$ cat config.mk
export PLATFORM = asap7
export DESIGN_NAME = instr_fetch_queue
export DESIGN_NICKNAME = d
export VERILOG_FILES = /design/src/rtl/instr_fetch_queue.sv
export SDC_FILE = /design/constraint.sdc
export NUM_CORES = 1
export LEC_CHECK = 0
export ABC_CLOCK_PERIOD_IN_PS = 390
export BUFFER_PORTS_ARGS = -buffer_cell BUFx2_ASAP7_75t_R
export CAP_MARGIN = 10
export CORE_UTILIZATION = 60
export CORNER = TC
export DETAILED_ROUTE_END_ITERATION = 8
export PLACE_DENSITY = 0.92
export SETUP_SLACK_MARGIN = 30.0
export SLEW_MARGIN = 10
export SYNTH_ARGS = -nofsm -noshare
export SYNTH_HDL_FRONTEND = slang
export SYNTH_SLANG_ARGS = --single-unit
$ cat constraint.sdc
# times in ps, capacitances in fF
create_clock -name clk -period 390 [get_ports clk]
set_input_delay 0 -clock clk [delete_from_list [all_inputs] [get_ports clk]]
set_output_delay 0 -clock clk [all_outputs]
set_load 5 [all_outputs]
$ cat src/rtl/instr_fetch_queue.sv
// Instruction prefetch queue: owns the fetch PC, issues word fetches, buffers DEPTH entries.
// Optional same-cycle ack-to-output bypass when empty: define IFQ_BYPASS_EN.
module instr_fetch_queue #(
    parameter int          DEPTH    = 4,
    parameter logic [31:0] RESET_PC = 32'h0000_3000
) (
    input  logic        clk,
    input  logic        rst,
    input  logic        redirect,
    input  logic [31:0] redirect_pc,
    output logic        im_req,
    output logic [31:0] im_addr,
    input  logic        im_ack,
    input  logic [31:0] im_rdata,
    output logic        out_valid,
    output logic [31:0] out_instr,
    output logic [31:0] out_pc,
    input  logic        out_ready
);

    localparam int PW = $clog2(DEPTH);
    localparam int CW = PW + 1;
    localparam logic [CW-1:0] L_DEPTH = CW'(DEPTH);
    localparam logic [CW-1:0] L_CNT1  = CW'(1);
    localparam logic [PW-1:0] L_PTR1  = PW'(1);

    logic [31:0]   r_fpc;
    logic [PW-1:0] r_wr_ptr;
    logic [PW-1:0] r_rd_ptr;
    logic [CW-1:0] r_count;
    logic          r_drop;
    logic          r_req;
    logic [31:0]   r_addr;
    logic [31:0]   r_pc_q    [DEPTH];
    logic [31:0]   r_instr_q [DEPTH];

    logic          w_accept;
    logic          w_bypass;
    logic          w_push;
    logic          w_pop;
    logic [31:0]   w_fpc_n;
    logic [CW-1:0] w_count_n;
    logic [PW-1:0] w_wr_ptr_n;
    logic [PW-1:0] w_rd_ptr_n;
    logic          w_drop_n;
    logic          w_req_n;
    logic [31:0]   w_addr_n;
    logic          w_unused;

    assign w_unused = ^redirect_pc[1:0];

    always_comb begin
        w_accept = r_req && im_ack;
        w_bypass = 1'b0;
`ifdef IFQ_BYPASS_EN
        w_bypass = w_accept && !r_drop && !redirect && (r_count == '0);
`endif
        w_pop  = (r_count != '0) && out_ready && !redirect;
        w_push = w_accept && !r_drop && !redirect && !(w_bypass && out_ready);

        w_fpc_n = r_fpc;
        if (redirect)
            w_fpc_n = {redirect_pc[31:2], 2'b00};
        else if (w_accept && !r_drop)
            w_fpc_n = r_fpc + 32'd4;

        w_count_n  = r_count;
        w_wr_ptr_n = r_wr_ptr;
        w_rd_ptr_n = r_rd_ptr;
        if (redirect) begin
            w_count_n  = '0;
            w_wr_ptr_n = '0;
            w_rd_ptr_n = '0;
        end else begin
            if (w_push && !w_pop)
                w_count_n = r_count + L_CNT1;
            else if (!w_push && w_pop)
                w_count_n = r_count - L_CNT1;
            if (w_push)
                w_wr_ptr_n = r_wr_ptr + L_PTR1;
            if (w_pop)
                w_rd_ptr_n = r_rd_ptr + L_PTR1;
        end

        // An unacked request must complete at its original address.
        if (r_req && !im_ack) begin
            w_req_n  = 1'b1;
            w_addr_n = r_addr;
            w_drop_n = r_drop || redirect;
        end else begin
            w_drop_n = 1'b0;
            w_req_n  = (w_count_n < L_DEPTH);
            w_addr_n = w_fpc_n;
        end
    end

    always_ff @(posedge clk or negedge rst) begin
        if (!rst) begin
            r_fpc    <= RESET_PC;
            r_wr_ptr <= '0;
            r_rd_ptr <= '0;
            r_count  <= '0;
            r_drop   <= 1'b0;
            r_req    <= 1'b0;
            r_addr   <= RESET_PC;
        end else begin
            r_fpc    <= w_fpc_n;
            r_wr_ptr <= w_wr_ptr_n;
            r_rd_ptr <= w_rd_ptr_n;
            r_count  <= w_count_n;
            r_drop   <= w_drop_n;
            r_req    <= w_req_n;
            r_addr   <= w_addr_n;
        end
    end

    always_ff @(posedge clk or negedge rst) begin
        if (!rst) begin
            for (int i = 0; i < DEPTH; i++) begin
                r_pc_q[i]    <= '0;
                r_instr_q[i] <= '0;
            end
        end else if (w_push) begin
            r_pc_q[r_wr_ptr]    <= r_fpc;
            r_instr_q[r_wr_ptr] <= im_rdata;
        end
    end

    assign im_req  = r_req;
    assign im_addr = r_addr;

`ifdef IFQ_BYPASS_EN
    assign out_valid = (r_count != '0) || w_bypass;
    assign out_instr = w_bypass ? im_rdata : r_instr_q[r_rd_ptr];
    assign out_pc    = w_bypass ? r_fpc : r_pc_q[r_rd_ptr];
`else
    assign out_valid = (r_count != '0);
    assign out_instr = r_instr_q[r_rd_ptr];
    assign out_pc    = r_pc_q[r_rd_ptr];
`endif

endmodule

======== After elaboration in Yosys (flattened, before gate mapping) ========
Index checks and enable logic that the tools add are counted.
cells by class
  muxes and demuxes ....................... 21
  bitwise operators ....................... 2
  $add $sub $neg .......................... 5
  reductions and logical operators ........ 18
  order comparisons ....................... 4
operators by type and width
  operator                 number
  $bwmux W128              2
  $mux W32                 7
  $bmux W32 S2             2
  $demux W32 S2            1
  $add A32 B3 Y32 const B  1
  $logic_and A1 B1 Y1      9
  $mux W3                  3
  $mux W2                  4
  $ge A3 B3 Y1 const B     2
  $not A2 Y3               2
  $logic_not A1 Y1         5
  $add A2 B1 Y2 const B    2
  $reduce_bool A2 Y1       2
  $add A3 B1 Y3 const B    1
  $lt A3 B1 Y1 const B     1
  $lt A3 B3 Y1 const B     1
  $reduce_bool A3 Y1       1
  $sub A3 B1 Y3 const B    1
  $mux W1                  2
  $logic_or A1 B1 Y1       1
word-level totals
  flip-flop bits (word level) ............. 329
  logic and storage cells ................. 65
  input bits .............................. 69
  output and inout bits ................... 98

======== Depth between registers and ports, before layout ========
  depth in word-level cells ............... 10
  gate-level depth with buffers ........... 7
  gate-level depth less buffers ........... 5

======== Worst setup path before layout ========
OpenSTA, ideal clock, no wires.
  kind .................................... reg-to-reg
  start point ............................. register r_fpc[10]
  end point ............................... register r_addr[19], in the netlist im_addr[19]
  path slack .............................. 66.6 ps
  clock period less this slack ............ 323.4 ps
  path buffers ............................ 0
  arrival ................................. 301.6 ps
  data required time ...................... 368.1 ps
  library setup time ...................... 21.9 ps
  stages on the path, launching flop included .. 6
  cell sequence ........................... DFFASRHQNx1 -> OR4x1 -> OR4x1 -> OR5x1 -> XOR2x2 -> AO221x1
between the ends
  cells in the longest elaborated chain, start to end .. 3
ends and longest elaborated chain
  what                    RTL line  RTL
  start, declared         27        logic [31:0] r_fpc;
  start signal, assigned  107       r_fpc <= w_fpc_n;
  $add A32 B3 Y32         65        w_fpc_n = r_fpc + 32'd4;
  $mux W32                64        else if (w_accept && !r_drop)
  $mux W32                62        if (redirect)
  end signal, assigned    113       r_addr <= w_addr_n;
  end, declared           33        logic [31:0] r_addr;
Every way passes these cells.
A chain may end at the register's enable or synchronous reset.

======== Final worst setup path ========
  start point ............................. register r_req, in the netlist im_req
  end point ............................... register r_instr_q[87] (netlist bit)
between the ends
  cells in the longest elaborated chain, start to end .. 3
ends and longest elaborated chain
  what                              RTL line  RTL
  start, declared                   32        logic r_req;
  start signal, assigned            112       r_req <= w_req_n;
  $logic_and A1 B1 Y1               53        w_accept = r_req && im_ack;
  $logic_and A1 B1 Y1 (2 in a row)  59        w_push = w_accept && !r_drop && !redirect && !(w_bypass && out_ready);
  end signal, assigned by index     125       r_instr_q[r_wr_ptr] <= im_rdata;
  end, declared                     35        logic [31:0] r_instr_q [DEPTH];
Every way passes these cells.

==> impl_metrics.json <==
{
  "async_flop_share_pct": 100,
  "cts_tree": "done",
  "place_congestion": 0.572,
  "hold_class": "in2async",
  "wl_per_cell_um": 2.64,
  "place_ws_ps": 50.8,
  "cp-start-kind": "flop",
  "required_ps": 482,
  "postSynthCellCount": 1712,
  "htreeDepth": 2,
  "crit_path_end_kind": "flop",
  "num_vias": 21040,
  "max_freq_ghz": 2.77,
  "worstMarginPinSlew_ps": 299,
  "overflow": 0,
  "antenna_cells": 0,
  "path_class": "reg2reg",
  "hold_viol": 0,
  "routed-wl-m3_um": 3790,
  "rsz0062_at_grt": "true",
  "via_per_inst": 7.75,
  "die_area_um2": 500,
  "grt_pass1_vias": 18775,
  "wirelength_um": 7170,
  "finalCritPeriodShare_pct": 92.6,
  "grt_max_degree": 114,
  "syn_avg_cell_area_um2": 0.145,
  "post-route-util_pct": 77.8,
  "crit_fanout": 53,
  "yosysWarnings": 1,
  "place_inst": 2257,
  "status": "finished, final reports clean",
  "finalSetupViolCount": 0,
  "synth_ff_type": "DFFASRHQNx1",
  "drc": 0,
  "p_leak_uw": 0.249,
  "clock-sinks": 329,
  "cts_buffers": 40,
  "ys_ff_latch": 329,
  "yosysSeqAreaShare_pct": 50.1,
  "grt_pass1_wl_um": 10100,
  "maxSlewViolCount": 0,
  "ys_types": 33,
  "clk_path_buf_depth": 3,
  "core_area_um2": 411,
  "syn_area_um2": 249,
  "ant_nets": 0,
  "initial_core_util_pct": 60.5,
  "root_buffer": "BUFx4",
  "final_cells": 2714,
  "maxSlewHeadroom_pct": 6.71,
  "ios": 167,
  "setup_slack_ps": 28.8,
  "drt-m2-wl_um": 1850,
  "die_x_um": 22.4,
  "maxCapViolCount": 0,
  "clkTransAtPathRegs_ps": 17,
  "m4_length_um": 1270,
  "fin_setup_tns_ps": 0,
  "io_buffers": 164,
  "drive_gt1_share_pct": 42.6,
  "skew_ps": 10.9,
  "syn_to_final_growth_pct": 28.5,
  "place_hpwl_um": 3320,
  "fin_crit_ps": 361,
  "worstPathArrival_ps": 454,
  "ir_drop_uv": 5010,
  "clk_latency_ps": 104,
  "grt_util_all_layers_pct": 15.4,
  "std_cell_rows": 75,
  "power_uw": 3870,
  "fin_nets": 2602,
  "die_h_um": 22.4,
  "powerDensity_nw_per_um2": 12100,
  "first_pass_iters": 4,
  "rrSetupSlack_ps": 29,
  "first_iter_violations": 575
}
## layout make-up
type | instances | area (um^2)
well taps | 150 | 4.37
repair inverters | 1 | 0.0875
clock inverters | 2 | 0.146
clock buffers | 71 | 11.0
flip-flops and latches | 329 | 125
fillers | 1299 | 91.3
tie cells | 329 | 14.4
repair buffers | 585 | 48.5
multi-input cells | 1101 | 110
inverters | 146 | 6.74
## worst max-delay path, cell delays in order, from the launching register on
cell and delay (ps):
DFFASRHQNx1 88, INVx1 40, AND3x1 38, AND3x1 35, BUFx10 33, NOR2x1 27, AO21x1 26, BUFx2 19
## state kept, by name (all words and copies together), names as in the netlist
register / flops
r_instr_q: 128
r_pc_q: 128
im_addr: 32
r_fpc: 32
r_count: 3
r_rd_ptr: 2
r_wr_ptr: 2
im_req: 1
r_drop: 1
## kinds of logic (layout without fill, tap and decap cells)
kind of cell / Yosys count / count (layout) / share of synthesized area (%)
other cells: 1 / 329 / 0.0176
xor+xnor: 27 / 27 / 1.75
buf+inv: 281 / 805 / 6.61
compound gates: 526 / 526 / 21.8
simple gates: 548 / 548 / 19.7
flops: 329 / 329 / 50.1
## repair_timing
item                                    in CTS  in global routing
hold endpoints to repair                   527                  1
setup buffers                                2                 13
pin swaps                                    0                 18
cloned                                       1                 11
hold buffers                               356                  1
endpoints found under the setup margin      64                 94
gates resized for setup                      3                 86
## path summary, 6_finish.rpt
check                          startpoint              to  depth (start not counted)
setup reg to reg                   im_req   r_instr_q[87]                          7
min in group clk           redirect_pc[6]        r_fpc[6]                          7
setup / recovery                   im_req   r_instr_q[87]                          7
hold / removal                        rst  r_instr_q[100]                          5
max in group asynchronous             rst       r_fpc[13]                          6
hold reg to reg                r_pc_q[91]      r_pc_q[91]                          1
## Yosys cell counts (3+ instances only)
library cell    n  share of area (%)
AND2x2        186                6.5
AND3x1         12               0.42
AND4x1          3               0.12
AO21x1        257                9.0
AO221x1         9               0.53
AO31x2          4               0.37
AOI21x1        83                3.9
AOI221x1        4               0.33
BUFx2         130                3.8
DFFASRHQNx1   329                 50
INVx1         146                2.6
NAND2x1       128                4.5
NOR2x1        103                3.6
NOR3x1          4               0.26
OA211x2        72                3.4
OA21x2         56                2.3
OA22x2          3               0.18
OAI21x1        37                1.7
OR2x2          42                1.5
OR3x1          29                1.0
OR4x1          27                1.1
OR5x1          10               0.47
XNOR2x2         9               0.58
XOR2x2         17                1.1
## stage by stage
step	cell area (um^2)	hold slack, ps
final	320	6.77
after global routing	320	0.463
after CTS	312	0.473
after detailed placement	275	12.3
after global placement	275	11.1
after floorplan	263	-26.7
## placed cells by master (no fill, tap or decap), drive strengths merged, types with 17 or more instances in the layout
| cell type | synthesis | routed |
|---|---|---|
| NAND2 | 128 | 128 |
| OR4 | 27 | 27 |
| OR3 | 30 | 30 |
| AND2 | 186 | 186 |
| DFFASRHQN | 329 | 329 |
| BUF | 135 | 656 |
| OA21 | 56 | 56 |
| OR2 | 42 | 42 |
| AOI21 | 83 | 83 |
| INV | 146 | 148 |
| OAI21 | 37 | 37 |
| TIEHI | 1 | 329 |
| AO21 | 257 | 257 |
| XOR2 | 17 | 17 |
| NOR2 | 103 | 103 |
| OA211 | 72 | 72 |
## per-layer routing
layer / GRT usage (%) / vias to the layer above / part of all wire, %
M4: 4.03 / 307 / 18
M7: 0 / - / 0
M1: - / 6969 / -
M6: 0 / 0 / 0.028
M5: 3.50 / 8 / 3.8
M3: 34.1 / 2696 / 53
M2: 33.7 / 11060 / 26
## report_power, final
part	switching, uW	total (uW)	leakage [uW]	internal, uW
clock network	371	904	0.0149	532
registers	205	1370	0.0577	1170
logic	856	1590	0.177	736
total	1430	3870	0.249	2440
Power figures use the tool's default switching activity.
